This run uses the IHP SG13G2 PDK with a modified .lib file. The gates' delay, capacitance and power values were changed, so the results differ from those of the original IHP SG13G2. The other PDK files (.lef, .gds, wire RC) are unchanged.

--- src/rtl/param_loader_pkg.sv ---
// Shared types and constants for the UART-driven pulse-sequencer parameter loader.
package param_loader_pkg;

  typedef enum logic [2:0] {
    IDLE  = 3'd0,
    ADDR  = 3'd1,
    DATA  = 3'd2,
`ifdef PARAM_LOADER_CHECKSUM_EN
    CSUM  = 3'd4,
`endif
    WRITE = 3'd3
  } state_t;

  localparam logic [7:0] HEADER            = 8'hA5;
  localparam logic [7:0] ADDR_PERIOD       = 8'h00;
  localparam logic [7:0] ADDR_P1WIDTH      = 8'h01;
  localparam logic [7:0] ADDR_DELAY        = 8'h02;
  localparam logic [7:0] ADDR_P2WIDTH      = 8'h03;
  localparam logic [7:0] ADDR_PRE_ATT      = 8'h04;
  localparam logic [7:0] ADDR_POST_ATT     = 8'h05;
  localparam logic [7:0] ADDR_PULSE_BLOCK  = 8'h06;
  localparam logic [7:0] ADDR_PULSE_BLKOFF = 8'h07;
  localparam logic [7:0] ADDR_BLOCK        = 8'h08;
  localparam logic [7:0] ADDR_PUMP         = 8'h09;
  localparam logic [7:0] ADDR_CPMG         = 8'h0A;
  localparam logic [7:0] ADDR_COMMIT       = 8'h0F;

  localparam logic [6:0] PRE_ATT_DEF  = 7'd127;
  localparam logic [6:0] POST_ATT_DEF = 7'd127;
  localparam logic [7:0] CPMG_DEF     = 8'd1;
  localparam logic       PUMP_DEF     = 1'b1;

  typedef struct packed {
    logic [31:0] period;
    logic [31:0] p1width;
    logic [31:0] delay;
    logic [31:0] p2width;
    logic [6:0]  pre_att;
    logic [6:0]  post_att;
    logic [7:0]  pulse_block;
    logic [15:0] pulse_block_off;
    logic [7:0]  cpmg;
    logic        block;
    logic        pump;
  } param_set_t;

endpackage

--- src/rtl/param_frame_rx.sv ---
// Frame receiver: A5, address, 4 data bytes LSB first, optional checksum when
// PARAM_LOADER_CHECKSUM_EN is defined; emits a one-cycle write strobe.
module param_frame_rx
  import param_loader_pkg::*;
#(
  parameter logic [31:0] TIMEOUT = 32'd200000
) (
  input  logic        clk,
  input  logic        rst,
  input  logic [7:0]  rx_data,
  input  logic        rx_valid,
  output logic        rx_ready,
  output logic        wr_stb,
  output logic [7:0]  wr_addr,
  output logic [31:0] wr_data,
  output logic        frame_err
);

  state_t      state_q, state_d;
  logic [7:0]  addr_q, addr_d;
  logic [31:0] data_q, data_d;
  logic [1:0]  idx_q, idx_d;
  logic [31:0] gap_q, gap_d;
  logic        rdy_q;
  logic        accept_s;
`ifdef PARAM_LOADER_CHECKSUM_EN
  logic [7:0]  csum_q, csum_d;
`endif

  assign accept_s = rx_valid & rdy_q;
  assign rx_ready = rdy_q;
  assign wr_addr  = addr_q;
  assign wr_data  = data_q;

  always_comb begin
    state_d   = state_q;
    addr_d    = addr_q;
    data_d    = data_q;
    idx_d     = idx_q;
    wr_stb    = 1'b0;
    frame_err = 1'b0;
    gap_d     = (accept_s || state_q == IDLE) ? 32'd0 : gap_q + 32'd1;
`ifdef PARAM_LOADER_CHECKSUM_EN
    csum_d    = csum_q;
`endif
    case (state_q)
      IDLE: begin
        if (accept_s && rx_data == HEADER) state_d = ADDR;
      end
      ADDR: begin
        if (accept_s) begin
          addr_d  = rx_data;
          idx_d   = 2'd0;
          state_d = DATA;
`ifdef PARAM_LOADER_CHECKSUM_EN
          csum_d  = rx_data;
`endif
        end
      end
      DATA: begin
        if (accept_s) begin
          data_d = {rx_data, data_q[31:8]};
          idx_d  = idx_q + 2'd1;
`ifdef PARAM_LOADER_CHECKSUM_EN
          csum_d = csum_q ^ rx_data;
          if (idx_q == 2'd3) state_d = CSUM;
`else
          if (idx_q == 2'd3) state_d = WRITE;
`endif
        end
      end
`ifdef PARAM_LOADER_CHECKSUM_EN
      CSUM: begin
        if (accept_s) begin
          if (rx_data == csum_q) begin
            state_d = WRITE;
          end else begin
            frame_err = 1'b1;
            state_d   = IDLE;
          end
        end
      end
`endif
      WRITE: begin
        // A header arriving during the strobe cycle must not be lost.
        wr_stb  = 1'b1;
        state_d = (accept_s && rx_data == HEADER) ? ADDR : IDLE;
      end
      default: state_d = IDLE;
    endcase
    if (state_q != IDLE && state_q != WRITE && !accept_s && gap_q >= TIMEOUT) begin
      frame_err = 1'b1;
      state_d   = IDLE;
      gap_d     = 32'd0;
    end
  end

  always_ff @(posedge clk or posedge rst) begin
    if (rst) begin
      state_q <= IDLE;
      addr_q  <= 8'd0;
      data_q  <= 32'd0;
      idx_q   <= 2'd0;
      gap_q   <= 32'd0;
      rdy_q   <= 1'b0;
`ifdef PARAM_LOADER_CHECKSUM_EN
      csum_q  <= 8'd0;
`endif
    end else begin
      state_q <= state_d;
      addr_q  <= addr_d;
      data_q  <= data_d;
      idx_q   <= idx_d;
      gap_q   <= gap_d;
      rdy_q   <= 1'b1;
`ifdef PARAM_LOADER_CHECKSUM_EN
      csum_q  <= csum_d;
`endif
    end
  end

endmodule

--- src/rtl/param_loader.sv ---
// Shadow/live parameter registers loaded over UART frames; live set updates only
// at cycle_start after a commit. Checksum byte enabled by PARAM_LOADER_CHECKSUM_EN.
module param_loader
  import param_loader_pkg::*;
#(
  parameter logic [31:0] DEF_PERIOD  = 32'd20000,
  parameter logic [31:0] DEF_P1WIDTH = 32'd40,
  parameter logic [31:0] DEF_DELAY   = 32'd2000,
  parameter logic [31:0] DEF_P2WIDTH = 32'd80,
  parameter logic [31:0] TIMEOUT     = 32'd200000
) (
  input  logic        clk_pll,
  input  logic        reset,
  input  logic [7:0]  rx_data,
  input  logic        rx_valid,
  output logic        rx_ready,
  input  logic        cycle_start,
  output logic [31:0] period,
  output logic [31:0] p1width,
  output logic [31:0] delay,
  output logic [31:0] p2width,
  output logic [6:0]  pre_att,
  output logic [6:0]  post_att,
  output logic [7:0]  pulse_block,
  output logic [15:0] pulse_block_off,
  output logic [7:0]  cpmg,
  output logic        block,
  output logic        pump,
  output logic        pending,
  output logic        frame_err
);

  localparam param_set_t DEFAULTS = '{
    period: DEF_PERIOD, p1width: DEF_P1WIDTH, delay: DEF_DELAY, p2width: DEF_P2WIDTH,
    pre_att: PRE_ATT_DEF, post_att: POST_ATT_DEF, pulse_block: 8'd0,
    pulse_block_off: 16'd0, cpmg: CPMG_DEF, block: 1'b0, pump: PUMP_DEF};

  param_set_t  shadow_q, shadow_d, live_q, live_d;
  logic        pending_q, pending_d;
  logic        frame_err_q, frame_err_d;
  logic        wr_stb_s, rx_err_s, map_err_s, commit_s;
  logic [7:0]  wr_addr_s;
  logic [31:0] wr_data_s;

  param_frame_rx #(.TIMEOUT(TIMEOUT)) u_rx (
    .clk       (clk_pll),
    .rst       (reset),
    .rx_data   (rx_data),
    .rx_valid  (rx_valid),
    .rx_ready  (rx_ready),
    .wr_stb    (wr_stb_s),
    .wr_addr   (wr_addr_s),
    .wr_data   (wr_data_s),
    .frame_err (rx_err_s)
  );

  always_comb begin
    shadow_d  = shadow_q;
    map_err_s = 1'b0;
    commit_s  = 1'b0;
    if (wr_stb_s) begin
      case (wr_addr_s)
        ADDR_PERIOD:       shadow_d.period          = wr_data_s;
        ADDR_P1WIDTH:      shadow_d.p1width         = wr_data_s;
        ADDR_DELAY:        shadow_d.delay           = wr_data_s;
        ADDR_P2WIDTH:      shadow_d.p2width         = wr_data_s;
        ADDR_PRE_ATT:      shadow_d.pre_att         = wr_data_s[6:0];
        ADDR_POST_ATT:     shadow_d.post_att        = wr_data_s[6:0];
        ADDR_PULSE_BLOCK:  shadow_d.pulse_block     = wr_data_s[7:0];
        ADDR_PULSE_BLKOFF: shadow_d.pulse_block_off = wr_data_s[15:0];
        ADDR_BLOCK:        shadow_d.block           = wr_data_s[0];
        ADDR_PUMP:         shadow_d.pump            = wr_data_s[0];
        ADDR_CPMG:         shadow_d.cpmg            = wr_data_s[7:0];
        ADDR_COMMIT:       commit_s                 = 1'b1;
        default:           map_err_s                = 1'b1;
      endcase
    end
    // Copy uses the pre-write shadow; a coincident commit re-arms pending.
    live_d    = live_q;
    pending_d = pending_q;
    if (pending_q && cycle_start) begin
      live_d    = shadow_q;
      pending_d = 1'b0;
    end
    if (commit_s) pending_d = 1'b1;
    frame_err_d = rx_err_s | map_err_s;
  end

  always_ff @(posedge clk_pll or posedge reset) begin
    if (reset) begin
      shadow_q    <= DEFAULTS;
      live_q      <= DEFAULTS;
      pending_q   <= 1'b0;
      frame_err_q <= 1'b0;
    end else begin
      shadow_q    <= shadow_d;
      live_q      <= live_d;
      pending_q   <= pending_d;
      frame_err_q <= frame_err_d;
    end
  end

  assign period          = live_q.period;
  assign p1width         = live_q.p1width;
  assign delay           = live_q.delay;
  assign p2width         = live_q.p2width;
  assign pre_att         = live_q.pre_att;
  assign post_att        = live_q.post_att;
  assign pulse_block     = live_q.pulse_block;
  assign pulse_block_off = live_q.pulse_block_off;
  assign cpmg            = live_q.cpmg;
  assign block           = live_q.block;
  assign pump            = live_q.pump;
  assign pending         = pending_q;
  assign frame_err       = frame_err_q;

endmodule

--- config.mk ---
export PLATFORM = ihp-sg13g2
export DESIGN_NAME = param_loader
export DESIGN_NICKNAME = d
export VERILOG_FILES = /design/src/rtl/param_loader_pkg.sv /design/src/rtl/param_frame_rx.sv /design/src/rtl/param_loader.sv
export SDC_FILE = /design/constraint.sdc
export NUM_CORES = 1
export LEC_CHECK = 0
export ABC_AREA = 1
export BUFFER_PORTS_ARGS = -buffer_cell sg13g2_buf_4
export CORE_ASPECT_RATIO = 1.4
export CORE_MARGIN = 18
export CORE_UTILIZATION = 53
export CTS_BUF_LIST = sg13g2_buf_8
export CTS_CLUSTER_DIAMETER = 120
export CTS_CLUSTER_SIZE = 7
export DETAILED_ROUTE_END_ITERATION = 6
export LIB_FILES = /design/modified/sg13g2_stdcell_typ_1p20V_25C.lib
export PLACE_DENSITY = 0.86
export SLEW_MARGIN = 0
export SYNTH_ARGS = -nofsm -noshare
export SYNTH_HDL_FRONTEND = slang
export SYNTH_SLANG_ARGS = --single-unit
--- constraint.sdc ---
create_clock -name clk_pll -period 5.85 [get_ports clk_pll]
set_clock_uncertainty 0.2 [all_clocks]
set_input_delay 1.17 -clock clk_pll [delete_from_list [all_inputs] [get_ports clk_pll]]
set_output_delay 1.17 -clock clk_pll [all_outputs]
set_load 0.05 [all_outputs]
--- ihp-sg13g2_excerpts/config.mk ---
# From ihp-sg13g2/config.mk (excerpt)
# The design's config.mk overrides what is set with ?=.
export DONT_USE_CELLS += \
sg13g2_lgcp_1 \
sg13g2_sighold \
sg13g2_slgcp_1 \
sg13g2_dfrbp_2
export MIN_ROUTING_LAYER    ?= Metal2
export MAX_ROUTING_LAYER    ?= Metal5
--- ihp-sg13g2_excerpts/tech.lef ---
# From ihp-sg13g2/lef/sg13g2_tech.lef (excerpt)
LAYER Metal1
  TYPE ROUTING ;
  DIRECTION HORIZONTAL ;
  PITCH 0.42 ;
  WIDTH 0.16 ;
END Metal1
LAYER Metal2
  TYPE ROUTING ;
  DIRECTION VERTICAL ;
  PITCH 0.48 ;
  WIDTH 0.20 ;
END Metal2
LAYER Metal3
  TYPE ROUTING ;
  DIRECTION HORIZONTAL ;
  PITCH 0.42 ;
  WIDTH 0.20 ;
END Metal3
LAYER Metal4
  TYPE ROUTING ;
  DIRECTION VERTICAL ;
  PITCH 0.48 ;
  WIDTH 0.20 ;
END Metal4
LAYER Metal5
  TYPE ROUTING ;
  DIRECTION HORIZONTAL ;
  PITCH 0.42 ;
  WIDTH 0.20 ;
END Metal5
# From ihp-sg13g2/lef/sg13g2_stdcell.lef (excerpt)
SITE CoreSite
  CLASS CORE ;
  SIZE 0.48 BY 3.78 ;
END CoreSite
--- ihp-sg13g2_excerpts/setRC.tcl ---
# From ihp-sg13g2/setRC.tcl (excerpt)
# Resistance in kohm and capacitance in pF, per um of wire. Final timing uses extracted values instead.
set_layer_rc -layer Metal2 -resistance 2.53519E-03 -capacitance 1.69121E-04
set_layer_rc -layer Metal3 -resistance 1.54329E-03 -capacitance 1.82832E-04
set_layer_rc -layer Metal4 -resistance 6.31424E-04 -capacitance 1.66454E-04
set_layer_rc -layer Metal5 -resistance 6.84051E-04 -capacitance 8.57431E-05
set_wire_rc -signal -resistance 2.07259E-03 -capacitance 1.73072E-04
set_wire_rc -clock -resistance 2.48603E-03 -capacitance 1.44812E-04
--- ihp-sg13g2_excerpts/modified/cells.lib ---
/* modified .lib: these are not the original PDK's values */
/* An excerpt, not the whole library; the values are the modified ones that the flow read. It holds,
   for a selection of cell families, the type with the most total area after synthesis of run 1.
   Some cells of the worst setup path after synthesis of run 1 are included. Some of that path's
   arcs have their delay table, with only the index points near the path's slews and loads. Of an
   arc's conditions, only those that set its delay on the path are kept. The other tables are
   samples, cut to their first index points. Everything else is left out. */
/* /design/modified/sg13g2_stdcell_typ_1p20V_25C.lib (modified) */
library (sg13g2_stdcell_typ_1p20V_25C) {
  delay_model : table_lookup;
  capacitive_load_unit (1,pf);
  leakage_power_unit : "1pW";
  time_unit : "1ns";
  voltage_unit : "1V";
  input_threshold_pct_fall : 50;
  input_threshold_pct_rise : 50;
  nom_voltage : 1.2;
  output_threshold_pct_fall : 50;
  output_threshold_pct_rise : 50;
  slew_lower_threshold_pct_fall : 20;
  slew_lower_threshold_pct_rise : 20;
  slew_upper_threshold_pct_fall : 80;
  slew_upper_threshold_pct_rise : 80;
  power_lut_template (POWER_7x7ds1) {
    variable_1 : input_transition_time;
    variable_2 : total_output_net_capacitance;
  }
  lu_table_template (TIMING_DELAY_7x7ds1) {
    variable_1 : input_net_transition;
    variable_2 : total_output_net_capacitance;
  }
  power_lut_template (passive_POWER_7x1ds1) {
    variable_1 : input_transition_time;
  }
  cell (sg13g2_a21oi_1) {
    area : 9.072;
    cell_leakage_power : 83.5682;
    pin (Y) {
      direction : "output";
      function : "!((A1*A2)+B1)";
      max_capacitance : 0.3;
      timing () {
        related_pin : "A1";
        timing_sense : negative_unate;
        timing_type : combinational;
        cell_rise (TIMING_DELAY_7x7ds1) {
          index_1 ("0.0186, 0.0966");
          index_2 ("0.001, 0.0234");
          values ( \
            "0.0267388, 0.101861", \
            "0.0414092, 0.120362" \
          );
        }
      }
      internal_power () {
        related_pin : "B1";
        rise_power (POWER_7x7ds1) {
          index_1 ("0.0186, 0.0966");
          index_2 ("0.001, 0.0234");
          values ( \
            "0.00363789, 0.00436372", \
            "0.00354146, 0.00396002" \
          );
        }
      }
    }
    pin (A1) {
      direction : "input";
      capacitance : 0.00213988;
      rise_capacitance : 0.00212;
      fall_capacitance : 0.00215976;
    }
    pin (A2) {
      direction : "input";
      capacitance : 0.00216514;
      rise_capacitance : 0.00219803;
      fall_capacitance : 0.00213224;
    }
    pin (B1) {
      direction : "input";
      capacitance : 0.00204359;
      rise_capacitance : 0.00209365;
      fall_capacitance : 0.00199353;
    }
  }
  cell (sg13g2_and2_1) {
    area : 9.072;
    cell_leakage_power : 90.8226;
    pin (X) {
      direction : "output";
      function : "(A*B)";
      max_capacitance : 0.3;
      timing () {
        related_pin : "B";
        timing_sense : positive_unate;
        timing_type : combinational;
        cell_rise (TIMING_DELAY_7x7ds1) {
          index_1 ("0.0186, 0.0966, 0.174");
          index_2 ("0.001, 0.0234, 0.039");
          values ( \
            "0.0411014, 0.0810301, 0.106312", \
            "0.0590336, 0.0994201, 0.124735", \
            "0.0712588, 0.11234, 0.137688" \
          );
        }
      }
    }
    pin (A) {
      direction : "input";
      capacitance : 0.00251713;
      rise_capacitance : 0.00251893;
      fall_capacitance : 0.00251533;
    }
    pin (B) {
      direction : "input";
      capacitance : 0.00251076;
      rise_capacitance : 0.0025636;
      fall_capacitance : 0.00245791;
    }
  }
  cell (sg13g2_buf_1) {
    area : 7.2576;
    cell_leakage_power : 88.2536;
    pin (X) {
      direction : "output";
      function : "A";
      max_capacitance : 0.3;
      timing () {
        related_pin : "A";
        timing_sense : positive_unate;
        timing_type : combinational;
        cell_rise (TIMING_DELAY_7x7ds1) {
          index_1 ("0.0186, 0.0966");
          index_2 ("0.001, 0.0234, 0.039, 0.0648");
          values ( \
            "0.0447308, 0.103784, 0.143002, 0.207737", \
            "0.0746769, 0.134305, 0.173588, 0.238221" \
          );
        }
      }
    }
    pin (A) {
      direction : "input";
      capacitance : 0.00160701;
      rise_capacitance : 0.00162784;
      fall_capacitance : 0.00158618;
    }
  }
  cell (sg13g2_dfrbpq_1) {
    area : 48.9888;
    cell_leakage_power : 418.623;
    pin (Q) {
      direction : "output";
      function : "IQ";
      max_capacitance : 0.3;
      timing () {
        related_pin : "CLK";
        timing_sense : non_unate;
        timing_type : rising_edge;
        cell_rise (TIMING_DELAY_7x7ds1) {
          index_1 ("0.0186, 0.0966, 0.174");
          index_2 ("0.001, 0.0234, 0.039");
          values ( \
            "0.0922241, 0.130718, 0.156274", \
            "0.114391, 0.153224, 0.178849", \
            "0.129536, 0.168297, 0.193916" \
          );
        }
      }
    }
    pin (CLK) {
      direction : "input";
      capacitance : 0.00207726;
      rise_capacitance : 0.00222701;
      fall_capacitance : 0.00190255;
      internal_power () {
        rise_power (passive_POWER_7x1ds1) {
          index_1 ("0.0186, 0.0966, 0.174");
          values ( \
            "0.0185586, 0.0179096, 0.017954" \
          );
        }
      }
    }
    pin (D) {
      direction : "input";
      capacitance : 0.00106471;
      rise_capacitance : 0.00105715;
      fall_capacitance : 0.00107229;
    }
    pin (RESET_B) {
      direction : "input";
      capacitance : 0.00381499;
      rise_capacitance : 0.00382244;
      fall_capacitance : 0.00380879;
    }
    ff (IQ,IQN) {
      clear : "RESET_B'";
      clocked_on : "CLK";
      next_state : "D";
    }
  }
  cell (sg13g2_inv_1) {
    area : 5.4432;
    cell_leakage_power : 26.4613;
    pin (Y) {
      direction : "output";
      function : "!(A)";
      max_capacitance : 0.3;
      timing () {
        related_pin : "A";
        timing_sense : negative_unate;
        timing_type : combinational;
        cell_rise (TIMING_DELAY_7x7ds1) {
          index_1 ("0.0186, 0.0966, 0.174");
          index_2 ("0.001, 0.0234, 0.039");
          values ( \
            "0.0166574, 0.0687665, 0.103791", \
            "0.0322651, 0.103177, 0.139597", \
            "0.040062, 0.130434, 0.171102" \
          );
        }
      }
    }
    pin (A) {
      direction : "input";
      capacitance : 0.00289612;
      rise_capacitance : 0.00294839;
      fall_capacitance : 0.00284387;
    }
  }
  cell (sg13g2_mux2_1) {
    area : 18.144;
    cell_leakage_power : 177.364;
    pin (X) {
      direction : "output";
      function : "(!S*A0)+(S*A1)";
      max_capacitance : 0.3;
      timing () {
        related_pin : "S";
        timing_sense : negative_unate;
        timing_type : combinational;
        when : "(A0 * !A1)";
        cell_fall (TIMING_DELAY_7x7ds1) {
          index_1 ("0.0966, 0.174");
          index_2 ("0.001, 0.0234");
          values ( \
            "0.189191, 0.261797", \
            "0.212593, 0.285068" \
          );
        }
      }
    }
    pin (A0) {
      direction : "input";
      capacitance : 0.00219663;
      rise_capacitance : 0.00223018;
      fall_capacitance : 0.00216308;
    }
    pin (A1) {
      direction : "input";
      capacitance : 0.00227884;
      rise_capacitance : 0.00231225;
      fall_capacitance : 0.00224543;
    }
    pin (S) {
      direction : "input";
      capacitance : 0.00398974;
      rise_capacitance : 0.00402631;
      fall_capacitance : 0.00395318;
    }
  }
  cell (sg13g2_nand2_1) {
    area : 7.2576;
    cell_leakage_power : 65.8089;
    pin (Y) {
      direction : "output";
      function : "!(A*B)";
      max_capacitance : 0.3;
      timing () {
        related_pin : "A";
        timing_sense : negative_unate;
        timing_type : combinational;
        cell_rise (TIMING_DELAY_7x7ds1) {
          index_1 ("0.0186, 0.0966, 0.174");
          index_2 ("0.001, 0.0234");
          values ( \
            "0.0186288, 0.0712254", \
            "0.0358386, 0.106201", \
            "0.044427, 0.133913" \
          );
        }
      }
    }
    pin (A) {
      direction : "input";
      capacitance : 0.00288593;
      rise_capacitance : 0.00292764;
      fall_capacitance : 0.00284422;
    }
    pin (B) {
      direction : "input";
      capacitance : 0.00297812;
      rise_capacitance : 0.00309603;
      fall_capacitance : 0.0028602;
    }
  }
  cell (sg13g2_nor2_1) {
    area : 7.2576;
    cell_leakage_power : 49.7541;
    pin (Y) {
      direction : "output";
      function : "!(A+B)";
      max_capacitance : 0.3;
      timing () {
        related_pin : "A";
        timing_sense : negative_unate;
        timing_type : combinational;
        cell_rise (TIMING_DELAY_7x7ds1) {
          index_1 ("0.0186, 0.0966, 0.174");
          index_2 ("0.001, 0.0234, 0.039");
          values ( \
            "0.0268467, 0.110667, 0.168125", \
            "0.0419908, 0.130586, 0.188237", \
            "0.0502195, 0.147965, 0.206353" \
          );
        }
      }
      internal_power () {
        related_pin : "B";
        rise_power (POWER_7x7ds1) {
          index_1 ("0.0186, 0.0966, 0.174");
          index_2 ("0.001, 0.0234");
          values ( \
            "0.00184645, 0.0021918", \
            "0.00177749, 0.00198243", \
            "0.00190487, 0.00196415" \
          );
        }
      }
    }
    pin (A) {
      direction : "input";
      capacitance : 0.00237173;
      rise_capacitance : 0.0023495;
      fall_capacitance : 0.00239396;
    }
    pin (B) {
      direction : "input";
      capacitance : 0.00227687;
      rise_capacitance : 0.00233436;
      fall_capacitance : 0.00221937;
    }
  }
  cell (sg13g2_o21ai_1) {
    area : 9.072;
    cell_leakage_power : 50.656;
    pin (Y) {
      direction : "output";
      function : "!((A1+A2)*B1)";
      max_capacitance : 0.3;
      timing () {
        related_pin : "A1";
        timing_sense : negative_unate;
        timing_type : combinational;
        cell_rise (TIMING_DELAY_7x7ds1) {
          index_1 ("0.0186, 0.0966, 0.174");
          index_2 ("0.001, 0.0234, 0.039");
          values ( \
            "0.0661731, 0.221391, 0.327674", \
            "0.0943948, 0.253472, 0.360035", \
            "0.112745, 0.280927, 0.387881" \
          );
        }
      }
    }
    pin (A1) {
      direction : "input";
      capacitance : 0.00313554;
      rise_capacitance : 0.00322169;
      fall_capacitance : 0.0030494;
    }
    pin (A2) {
      direction : "input";
      capacitance : 0.00310676;
      rise_capacitance : 0.00328061;
      fall_capacitance : 0.0029329;
    }
    pin (B1) {
      direction : "input";
      capacitance : 0.00298496;
      rise_capacitance : 0.00306865;
      fall_capacitance : 0.00290127;
    }
  }
  cell (sg13g2_tiehi) {
    area : 7.2576;
    cell_leakage_power : 25.5491;
    pin (L_HI) {
      direction : "output";
      function : "1";
    }
  }
}
The following results are with the modified .lib, not the original.
# Word level (Yosys, flattened, before mapping)
# Cells that the tools add are included.
[word_totals]
wordCells = 106
inputBits = 12
reg_bits = 432
output_inout_bits = 179
[op_classes]
n_bitwise = 2
eq_ne = 23
muxes = 20
n_addsub = 2
magnitude_cmp = 1
n_reduce_logical = 28
[ops]
columns = ["operator", "n"]
rows = [
  ["2-to-1 mux 32 bit", 2],
  ["adder 32 x 1 -> 32 bit, second input constant", 1],
  ["== test 8 x 3 -> 1 bit, second input constant", 4],
  ["== test 8 x 4 -> 1 bit, second input constant", 4],
  [">= comparator 32 x 18 -> 1 bit, second input constant", 1],
  ["AND reduction 2 bit", 13],
  ["== test 8 x 2 -> 1 bit, second input constant", 2],
  ["2-to-1 mux 3 bit", 5],
  ["one-hot mux 3 bit (4 select lines)", 1],
  ["OR reduction 12 bit", 1],
  ["2-to-1 mux 1 bit", 9],
  ["!= test 3 x 1 -> 1 bit, second input constant", 3],
  ["== test 8 x 1 -> 1 bit, second input constant", 1],
  ["== test 8 bit, second input constant", 1],
  ["logical NOT 8 bit", 1],
  ["== test 3 x 2 -> 1 bit, second input constant", 2],
  ["logical AND 1 bit", 5],
  ["2-to-1 mux 2 bit", 2],
  ["!= test 2 x 1 -> 1 bit, second input constant", 2],
  ["one-hot mux 2 bit (2 select lines)", 1],
  ["AND reduction 4 bit", 1],
  ["nonzero test 2 bit", 2],
  ["== test 3 x 1 -> 1 bit, second input constant", 1],
  ["logical NOT 3 bit", 1],
  ["other kinds (10)", 10],
]

# Depth between registers and ports, before layout
# Gate-level depths: netlist of run 1.
[depth]
word_depth = 6
mapped_depth = 14
ltp_nobuf = 14

# Modules after synthesis
# From an unflattened synthesis of run 1, not the netlist that was laid out.
[unflattened]
hier_cells = 1483
area_unflattened_um2 = 32227.3
[by_module_without_submodules]
columns = ["module", "area_per_inst_um2", "instances", "seq_area_each_um2", "cells_per_inst"]
rows = [
  ["param_loader", 26027.5, 1, 17342.0, 1120],
  ["param_frame_rx", 6199.8, 1, 3772.1, 363],
]

# Worst setup path before layout of run 1
# No wires, ideal clock.
[synth_path]
path_kind = "input to register"
start = "input port cycle_start"
end = "register live_q, in the netlist delay[0]"
required_ns = 5.577
arrival_time_ns = 1.729
path_slack_ns = 3.849
cell_stages = 5
setup_time_ns = 0.073
path_buffers = 3
cell_sequence = "and2_1 -> buf_1 -> buf_1 -> buf_1 -> mux2_1"
[synth_between]
elab_chain_cells = 1
[synth_rtl]
columns = ["element", "line", "text"]
rows = [
  ["start: declaration", "param_loader.sv:17", "input logic cycle_start,"],
  ["logical AND 1 bit", "param_loader.sv:81", "if (pending_q && cycle_start) begin"],
  ["end signal: assignment", "param_loader.sv:97", "live_q <= live_d;"],
  ["end: declaration", "param_loader.sv:38", "param_set_t shadow_q, shadow_d, live_q, live_d;"],
]
# No other way between the ends.
# A chain may end at the register's enable or synchronous reset.

# Worst setup path after layout of run 1
[layout_path]
start = "input port cycle_start"
end = "register live_q, in the netlist pre_att[2]"
# Same word-level chain as after synthesis.

# The excerpt's cells in the synthesized netlist of run 1
[synth_cells_by_type]
columns = ["lib_cell", "n", "total_area_um2"]
rows = [
  ["dfrbpq_1", 431, 21114.2],
  ["a21oi_1", 276, 2503.9],
  ["nor2_1", 313, 2271.6],
  ["mux2_1", 114, 2068.4],
  ["inv_1", 172, 936.2],
  ["buf_1", 86, 624.2],
  ["nand2_1", 27, 196.0],
  ["o21ai_1", 16, 145.2],
  ["and2_1", 7, 63.5],
  ["tiehi", 1, 7.3],
  ["types not in the excerpt (12)", 80, 910.8],
  ["all cells", 1523, 30841.2],
]

# Cell delays on the worst setup path before layout of run 1
# No wires, ideal clock.
[synth_launch]
path_kind = "input to register"
port_arrival_ns = 1.1700
[synth_arcs]
columns = ["lib_cell", "arc", "edges", "input_transition_ns", "fanout", "output_load_pF", "cell_delay_ns", "t_out_ns"]
rows = [
  ["and2_1", "B -> X", "rise -> rise", 0.0000, 1, 0.0016, 0.0379, 1.2079],
  ["buf_1", "A -> X", "rise -> rise", 0.0147, 6, 0.0098, 0.0663, 1.2743],
  ["buf_1", "A -> X", "rise -> rise", 0.0445, 8, 0.0130, 0.0865, 1.3608],
  ["buf_1", "A -> X", "rise -> rise", 0.0568, 10, 0.0403, 0.1611, 1.5219],
  ["mux2_1", "S -> X", "rise -> fall", 0.1546, 1, 0.0011, 0.2070, 1.7289],
]
[synth_capture]
arrival_time_ns = 1.7289
required_ns = 5.5774
path_slack_ns = 3.8486

The following results are with the modified .lib, not the original.
==> flow_metrics.tcl, run 1 <==
set metrics [dict create \
    drtIter0Drc 981 \
    firstDrtPassIters 4 \
    multiInputGateArea_mm2 0.00815 \
    syn_area_mm2 0.0308 \
    fanout_violations 1 \
    setup_tns_ns 0 \
    insertion_delay_ns 0.27 \
    ff_latch_area_mm2 0.0211 \
    finalMaxSlewViolations 0 \
    yosysSeqAreaShare_pct 68.5 \
    antennaDiodeCount 0 \
    vias 14300 \
    ys_ff_latch 431 \
    hpwl_um 43400 \
    power_w 0.0100 \
    violations "negative hold slack, max-fanout violations" \
    die_area_mm2 0.0771 \
    wirelength_um 72600 \
    rows 75 \
    gr-total-overflow 0 \
    viasPerCell 6.48 \
    postCtsSetupRepairBufs 0 \
    period_share_pct 48.8 \
    hold_ws_ns -0.000450 \
    cts_tree "built" \
    netlist_instances 1523 \
    synth.distinct_cells 22 \
    start_kind "input pin" \
    ys_warn_count 1 \
    final_layout_size_suffix_gt1_share_pct 13.3 \
    cts_sinks 431 \
    powerDensity_mw_per_mm2 242 \
    critical_path_required_ns 5.85 \
    synth_top_area_share_pct 68.5 \
    cts-root-buf "buf_8" \
    fin_nets 2223 \
    syn_area_per_cell_um2 20.3 \
    dieWidth_um 240 \
    core_area_mm2 0.0577 \
    fill_cells 2141 \
    max_freq_mhz 350 \
    tightest_slew_ns 0.242 \
    clk_pin_slew_ns 0.03 \
    irDropWorstVdd_v 0.00572 \
    ios 191 \
    cts_made_buffers 79 \
    grt_max_degree 17 \
    maxCapViolCount 0 \
    clockBufferDepth 3 \
    critPathMaxFanout 8 \
    wl_per_cell_um 32.8 \
    crit_arrival_ns 2.85 \
    grt_pass1_vias 14400 \
    path_class "in2reg" \
    htree_levels 4 \
    rsz0062_at_grt "no" \
    setup_viol 0 \
    syn-num-nets 1535 \
    p_leak_nw 830 \
    antenna_found_initial 0 \
    grt_first_pass_wirelength_um 111000 \
    num_tap_cells 0 \
    ant_nets 0 \
    synth.largest_area_cell "dfrbpq_1" \
    io_buffers 190 \
    syn_to_final_growth_pct 34.6 \
    hp-class "reg2reg" \
    final_hold_viol_count 1 \
    cp-end-kind "flop" \
    maxSlewHeadroom_pct 90.4 \
    post-route-min-period_ns 2.85 \
    initial_core_util_pct 53.5 \
    track_usage_pct 12.4 \
    drc_errors 0 \
    gp_congestion 0.506 \
    die_h_um 321 \
    yosys-top-cells-area "dfrbpq_1 68%, a21oi_1 8.1%, nor2_1 7.4%" \
    status "finished, violations left" \
]
[registers in the layout, summed over array words and instances, names as in the netlist]
| signal | count |
|---|---|
| u_rx.idx_q | 2 |
| post_att | 7 |
| u_rx.state_q | 2 |
| period | 32 |
| pending | 1 |
| shadow_q | 176 |
| p2width | 32 |
| pump | 1 |
| frame_err | 1 |
| u_rx.rx_ready | 1 |
| u_rx.wr_addr | 8 |
| p1width | 32 |
| block | 1 |
| pulse_block | 8 |
| pre_att | 7 |
| cpmg | 8 |
| u_rx.gap_q | 32 |
| delay | 32 |
| u_rx.wr_data | 32 |
| pulse_block_off | 16 |
[metrics by stage]
step	instances	worst slack, ns	instance area, µm²	hold slack (ns)	utilization (%)
after detailed placement	1806	3.07	34300	-0.0438	59.4
after global routing	2212	2.93	41500	0.00796	71.9
after CTS	2212	3.17	41500	0.000910	71.9
after global placement	1806	3.11	34300	-0.0517	59.4
final	2212	3.00	41500	-0.000450	71.9
after floorplan	1523	0.235	30800	-0.0569	-
[worst max-delay path, cell delays in order]
cell           delay [ns]
buf_4                0.06
and2_1               0.12
buf_1                0.16
buf_1                0.17
buf_1                0.14
buf_1                0.17
buf_1                0.16
buf_1                0.15
buf_1                0.15
nor2_1               0.04
a21oi_1              0.04
dlygate4sd3_1        0.33
[power by group]
part	internal [W]	total [W]	switching, W
sequential	0.00706	0.00715	0.0000899
combinational	0.000360	0.000665	0.000305
clock	0.00155	0.00221	0.000653
[routing by layer]
metal / wire (µm) / vias up / global-route usage (%)
Metal3: 26800 / 605 / 15.8
Metal5: 19 / - / 0
Metal2: 41300 / 7003 / 35.0
Metal4: 4530 / 3 / 1.18
Metal1: - / 6713 / -
[cells by family after synthesis]
logic type | synth area share, %
muxes | 6.71
and+or+nand+nor | 11.1
other | 0.0235
AOI/OAI and AO/OA | 8.64
DFF | 68.5
buffers and inverters | 5.08
[layout make-up]
class,count,area share [%]
clock buffer,82,4.66
inverter,173,2.27
multi-input combinational,832,19.6
sequential,431,50.9
tie,1,0.0175
timing repair buffer,693,22.5
[cells in the final DEF, fill, tap and decap left out, types with 16 or more instances in the layout]
master / count
a21oi_1: 276
buf_1: 179
buf_4: 190
buf_8: 82
dfrbpq_1: 431
dlygate4sd3_1: 324
inv_1: 172
mux2_1: 114
nand2_1: 27
nor2_1: 313
nor3_1: 38
o21ai_1: 16
[final timing paths]
check | startpoint | end | slack, ns | cells after the start
worst min-delay path | u_rx.wr_data[1] | shadow_q[3] | -0.0005 | 2
worst min register to register | u_rx.wr_data[1] | shadow_q[3] | -0.0005 | 2
max in group asynchronous | reset | shadow_q[44] | 3.28 | 9
worst max register to register | pending | pre_att[2] | 3.81 | 11
worst max-delay path | cycle_start | pre_att[2] | 3.00 | 12
min in group asynchronous | reset | shadow_q[131] | 0.95 | 2
[Yosys cell counts (all sizes together)]
| cell | count |
|---|---|
| tiehi | 1 |
| buf | 86 |
| and2 | 7 |
| nor2b | 4 |
| nand3 | 2 |
| a221oi | 1 |
| dfrbpq | 431 |
| nor2 | 313 |
| a21oi | 276 |
| nor4 | 16 |
| nand2 | 36 |
| nand4 | 5 |
| o21ai | 16 |
| mux2 | 114 |
| and3 | 1 |
| nor3 | 41 |
| inv | 173 |
[timing repair]
| item | 4_1_cts | 5_1_grt |
|---|---|---|
| hold buffers | 324 | 0 |
| gates resized for setup | 0 | 0 |
| hold endpoints to repair | 293 | 0 |
(Power assumes the default switching activity.)
==> run 2, diff against run 1 <==
--- a/config.mk
+++ b/config.mk
@@ -5,7 +5,7 @@
 export SDC_FILE = /design/constraint.sdc
 export NUM_CORES = 1
 export LEC_CHECK = 0
-export ABC_AREA = 1
+export ABC_AREA = 0
 export BUFFER_PORTS_ARGS = -buffer_cell sg13g2_buf_4
 export CORE_ASPECT_RATIO = 1.4
 export CORE_MARGIN = 18
==> constraint.sdc (replaced) <==
create_clock -name clk_pll -period 2.6 [get_ports clk_pll]
set_clock_uncertainty 0.2 [all_clocks]
set_input_delay 0.52 -clock clk_pll [delete_from_list [all_inputs] [get_ports clk_pll]]
set_output_delay 0.52 -clock clk_pll [all_outputs]
set_load 0.05 [all_outputs]
The following results are with the modified .lib, not the original.
==> run 2 against run 1 <==
Net effect:
- flip-flop and latch count unchanged
- the flow still finishes with violations (negative hold slack, max-fanout violations)
- clock power up 120%
- largest cell class unchanged
- core utilization down 9.5 points
==> flow_metrics.tcl, run 2 <==
set metrics [dict create \
    path_class "reg2reg" \
    synth_flop_cell "dfrbpq_1" \
    irDropWorstVdd_v 0.0164 \
    critPathMaxFanout 7 \
    synth_top_area_share_pct 67.0 \
    antenna_found_initial 0 \
    ios 191 \
    critPathBufInv 2 \
    slowest_stage "nand4_1" \
    post-route-min-period_ns 1.61 \
    cts_sinks 431 \
    cts_made_buffers 79 \
    grt_max_degree 17 \
    vias 10300 \
    firstDrtPassIters 4 \
    most-common-layout-cells "431 x dfrbpq_1, 338 x mux2_1, 190 x buf_4" \
    maxSlewHeadroom_pct 82.6 \
    hold_ws_ns -0.00195 \
    path_cells "or4_1, nor2_2, and2_2, nand4_1, buf_1, buf_2, mux2_1" \
    clk_pin_slew_ns 0.02 \
    viasPerCell 6.48 \
    antennaDiodeCount 0 \
    syn_area_mm2 0.0315 \
    core_area_mm2 0.0590 \
    dr_wl_metal3_um 23200 \
    rsz0062_at_grt "no" \
    violations "negative hold slack, max-fanout violations" \
    ys_ff_latch 431 \
    fanout_violations 1 \
    setup_viol 0 \
    top_register "shadow_q" \
    die_h_um 325 \
    finalMaxSlewViolations 0 \
    clockBufferDepth 3 \
    initial_core_util_pct 53.4 \
    largest_reg_flops 176 \
    cts_resized 0 \
    fin_area_mm2 0.0368 \
    synth_common_cells "431 x dfrbpq_1, 338 x mux2_1, 75 x buf_1, 75 x nand2_1, 64 x o21ai_1" \
    syn-num-nets 1252 \
    hp-class "reg2reg" \
    crit_arrival_ns 1.60 \
    dieWidth_um 242 \
    powerDensity_mw_per_mm2 557 \
    period_share_pct 62.1 \
    placedInstanceArea_mm2 0.0343 \
    cts-root-buf "buf_8" \
    wl_metal2_um 31800 \
    synth_most_common_cell "dfrbpq_1" \
    rows 76 \
    fill_cells 2560 \
    gp_congestion 0.490 \
    gr-total-overflow 0 \
    wirelength_um 56000 \
    drtIter0Drc 572 \
    layout_commonest_cell "dfrbpq_1" \
    path_delay_family "simple AND/OR/NAND/NOR gates" \
    wl_per_cell_um 35.3 \
    die_area_mm2 0.0786 \
    syn_to_final_growth_pct 16.9 \
    insertion_delay_ns 0.26 \
    ant_nets 0 \
    netlist_instances 1240 \
    critPathMaxStageDelay_ns 0.37 \
    yosys-top-cells-area "dfrbpq_1 67%, mux2_1 19%, o21ai_1 1.8%" \
    maxCapViolCount 0 \
    fin_nets 1596 \
    start_kind "flop" \
    tightest_slew_ns 0.436 \
    final_hold_viol_count 1 \
    yosysSeqAreaShare_pct 67.0 \
    syn_area_per_cell_um2 25.4 \
    cts_tree "built" \
    io_buffers 190 \
    p_leak_nw 912 \
    drc_errors 0 \
    grt_pass1_vias 11000 \
    num_tap_cells 0 \
    track_usage_pct 9.35 \
    status "finished, violations left" \
    critical_path_required_ns 2.59 \
    hpwl_um 41100 \
    setup_tns_ns 0 \
    ys_warn_count 1 \
    htree_levels 4 \
    routed-wl-metal4_um 900 \
    grt_first_pass_wirelength_um 85200 \
    synth.largest_area_cell "dfrbpq_1" \
    cp-end-kind "flop" \
    max_freq_mhz 620 \
    synth.distinct_cells 33 \
    final_layout_size_suffix_gt1_share_pct 18.0 \
]
run 2: per-stage QoR:
step | worst slack (ns) | hold WS (ns) | total power [W] | cells | utilization (%)
6_report | 0.986 | -0.00195 | 0.0205 | 1585 | 62.4
3_5_place_dp | 0.803 | -0.0337 | 0.0158 | 1465 | 58.1
2_1_floorplan | 0.698 | -0.0328 | 0.0157 | 1240 | -
3_3_place_gp | 0.829 | -0.0419 | 0.0158 | 1465 | 58.1
5_1_grt | 0.852 | 0.0112 | 0.0208 | 1585 | 62.4
4_1_cts | 0.943 | 0.000173 | 0.0205 | 1585 | 62.4
run 2: layer usage:
metal   up-vias  part of all wire [%]  global-route usage (%)
Metal1     5279                     -                       -
Metal4        2                   1.6                  0.0653
Metal2     4848                    57                    24.6
Metal3      135                    42                    13.8
Metal5        -                 0.079                       0
run 2: cell families (layout without fill, tap and decap cells):
| group | Yosys count | count (layout) | share of synthesized area (%) |
|---|---|---|---|
| AND/OR/NAND/NOR | 160 | 160 | 4.50 |
| flip-flops | 431 | 431 | 67.0 |
| buffers and inverters | 174 | 519 | 4.52 |
| other | 1 | 1 | 0.0230 |
| XOR/XNOR | 32 | 32 | 1.47 |
| multiplexers | 338 | 338 | 19.5 |
| AO/OA/AOI/OAI | 104 | 104 | 3.04 |
run 2: path summary, 6_finish.rpt:
kind / from / end / slack, ns / cells past startpoint
max in group asynchronous: reset / p1width[31] / 1.20 / 7
worst max-delay path: u_rx.wr_addr[7] / shadow_q[22] / 0.99 / 7
worst max register to register: u_rx.wr_addr[7] / shadow_q[22] / 0.99 / 7
min in group asynchronous: reset / shadow_q[105] / 0.34 / 3
worst min register to register: shadow_q[146] / shadow_q[146] / -0.002 / 2
worst min-delay path: shadow_q[146] / shadow_q[146] / -0.002 / 2
run 2: layout make-up:
cell class / count / area, µm² / share of cell area, %
repair buffers: 384 / 4520 / 12.3
multi-input cells: 634 / 8970 / 24.4
flip-flops and latches: 431 / 21100 / 57.3
inverters: 53 / 296 / 0.803
clock buffers: 82 / 1930 / 5.25
tie cells: 1 / 7.26 / 0.0197
run 2: tightest hold or removal path: stages, from the launching register on:
cell	delay (ns)
dfrbpq_1	0.10
nand2_1	0.03
o21ai_1	0.05
run 2: what timing repair did:
action,CTS,global route
setup buffers,0,0
hold endpoints to repair,38,0
hold buffers,38,0
run 2: report_power, final:
group | switching (W) | internal, W
Clock | 0.00134 | 0.00349
Sequential | 0.000104 | 0.0153
Combinational | 0.000178 | 0.000114
Total | 0.00162 | 0.0189
==> run 3, diff against run 2 <==
==> constraint.sdc (replaced) <==
create_clock -name clk_pll -period 1.3 [get_ports clk_pll]
set_clock_uncertainty 0.2 [all_clocks]
set_input_delay 0.26 -clock clk_pll [delete_from_list [all_inputs] [get_ports clk_pll]]
set_output_delay 0.26 -clock clk_pll [all_outputs]
set_load 0.05 [all_outputs]
The following results are with the modified .lib, not the original.
==> run 3 against run 2 <==
Net effect:
- the run ends with max-fanout violations unresolved
- critical endpoint is now shadow_q[15]
- critical path depth unchanged
- sequential power increased by 100%
- largest cell class unchanged
- worst hold slack improved by 0.0053 ns
- final cell count increased by 3.5%
- die area unchanged
- worst setup slack got worse by 0.93 ns
- register-to-register slack got worse by 0.93 ns
- non-clock buffer count increased by 56
- global-route usage increased by 0.58 points
==> flow_metrics.tcl, run 3 (synthesized netlist as in run 2, its figures left out) <==
set metrics [dict create \
    ios 191 \
    clk_pin_slew_ns 0.03 \
    irDropWorstVdd_v 0.0194 \
    wl_metal2_um 33800 \
    cts_sinks 431 \
    period_share_pct 95.6 \
    largest_reg_flops 176 \
    cts-root-buf "buf_8" \
    finalMaxSlewViolations 0 \
    cts_tree "built" \
    fanout_violations 1 \
    r2r-end "shadow_q[15]" \
    dr_wl_metal3_um 24400 \
    hp-class "reg2reg" \
    critical_path_required_ns 1.29 \
    setup_viol 0 \
    cts_made_buffers 79 \
    tightest_slew_ns 0.317 \
    critPathMaxFanout 4 \
    final_hold_viol_count 0 \
    final_layout_size_suffix_gt1_share_pct 20.5 \
    slowest_stage "or4_1" \
    maxSlewHeadroom_pct 87.4 \
    wirelength_um 59300 \
    cp-end-kind "flop" \
    viasPerCell 6.60 \
    num_tap_cells 0 \
    path_class "reg2reg" \
    clockBufferDepth 3 \
    path_cells "or4_1, nor2_2, and2_2, nand4_1, buf_1, buf_1, mux2_1" \
    critPathMaxStageDelay_ns 0.22 \
    ant_nets 0 \
    die_area_mm2 0.0786 \
    hp-start "shadow_q[43]" \
    top_register "shadow_q" \
    final_core_util_pct 63.5 \
    syn_to_final_growth_pct 18.9 \
    hold_ws_ns 0.00337 \
    antennaDiodeCount 0 \
    setup_tns_ns 0 \
    drtIter0Drc 606 \
    insertion_delay_ns 0.27 \
    hpwl_um 41600 \
    cpMostUsedCell "buf_1" \
    firstDrtPassIters 6 \
    ff2ff_path_depth 7 \
    track_usage_pct 9.93 \
    max_freq_mhz 805 \
    core_area_mm2 0.0590 \
    start_kind "flop" \
    most-common-layout-cells "431 x dfrbpq_1, 338 x mux2_1, 192 x buf_4" \
    ff2ff_setup_slack_ns 0.06 \
    die_h_um 325 \
    multiInputGateArea_mm2 0.00897 \
    status "finished, violations left" \
    routed-wl-metal4_um 1170 \
    fill_cells 2520 \
    grt_first_pass_wirelength_um 90100 \
    vias 10800 \
    io_buffers 190 \
    dieWidth_um 242 \
    gp_congestion 0.489 \
    violations "max-fanout violations" \
    fin_nets 1652 \
    p_leak_nw 902 \
    hold_depth 2 \
    ff_latch_area_mm2 0.0211 \
    powerDensity_mw_per_mm2 1100 \
    grt_pass1_vias 11400 \
    crit_arrival_ns 1.23 \
    hold-path-endpoint "shadow_q[43]" \
    maxCapViolCount 0 \
    grt_max_degree 17 \
    rsz0062_at_grt "no" \
    antenna_found_initial 0 \
    worstReg2RegStart "u_rx.wr_addr[6]" \
    initial_core_util_pct 53.4 \
    post-route-min-period_ns 1.24 \
    wl_per_cell_um 36.2 \
    gr-total-overflow 0 \
    layout_commonest_cell "dfrbpq_1" \
    htree_levels 4 \
    rows 76 \
    drc_errors 0 \
]
==> run 3: timing repair <==
item	4_1_cts	5_1_grt
gates resized for setup	0	4
hold buffers	51	0
setup endpoints to repair	0	39
hold endpoints to repair	59	0
setup buffers	0	6
==> run 3: cell type report <==
cell class | count | share of cell area [%]
Sequential cell | 431 | 56.3
Multi-Input combinational cell | 634 | 23.9
Timing Repair Buffer | 440 | 13.7
Clock buffer | 82 | 5.16
Inverter | 53 | 0.808
Tie cell | 1 | 0.0194
==> run 3: worst max path at each step <==
stage                          from           end  slack [ns]  cells past startpoint
global route        u_rx.wr_addr[6]  shadow_q[51]       0.003                      5
global placement        cycle_start   p2width[14]        0.04                      6
floorplan                     reset         block        0.19                      1
detailed placement      cycle_start     period[7]      -0.003                      6
CTS                 u_rx.wr_addr[6]  shadow_q[68]        0.01                      5
finish              u_rx.wr_addr[6]  shadow_q[15]        0.06                      7
==> run 3: power breakdown <==
| group | total, W | switching (W) | internal, W |
|---|---|---|---|
| clock network | 0.00978 | 0.00279 | 0.00699 |
| registers | 0.0308 | 0.000222 | 0.0306 |
| logic | 0.000642 | 0.000375 | 0.000267 |
| total | 0.0412 | 0.00339 | 0.0378 |
==> run 3: critical path: cells and delay by family (launching register included) <==
family / cells / cell delay (ns)
AND/OR/NAND/NOR: 4 / 0.44
buffers and inverters: 2 / 0.26
multiplexers: 1 / 0.17
flip-flops: 1 / 0.11
==> run 3: through the flow <==
| stage | cells | instance area [µm²] | setup slack, ns | power [W] |
|---|---|---|---|---|
| 5_1_grt | 1641 | 37500 | 0.00252 | 0.0418 |
| 3_3_place_gp | 1502 | 34600 | 0.0401 | 0.0316 |
| 3_5_place_dp | 1502 | 34600 | -0.00274 | 0.0316 |
| 4_1_cts | 1635 | 37400 | 0.0139 | 0.0411 |
| 6_report | 1641 | 37500 | 0.0577 | 0.0412 |
| 2_1_floorplan | 1240 | 31500 | 0.190 | 0.0313 |
==> run 3: routing by layer <==
metal   vias up  share of wire [%]  GRT usage (%)
Metal1     5392                  -              -
Metal4        3                2.0          0.163
Metal3      198                 41           14.3
Metal5        -              0.013              0
Metal2     5234                 57           26.4
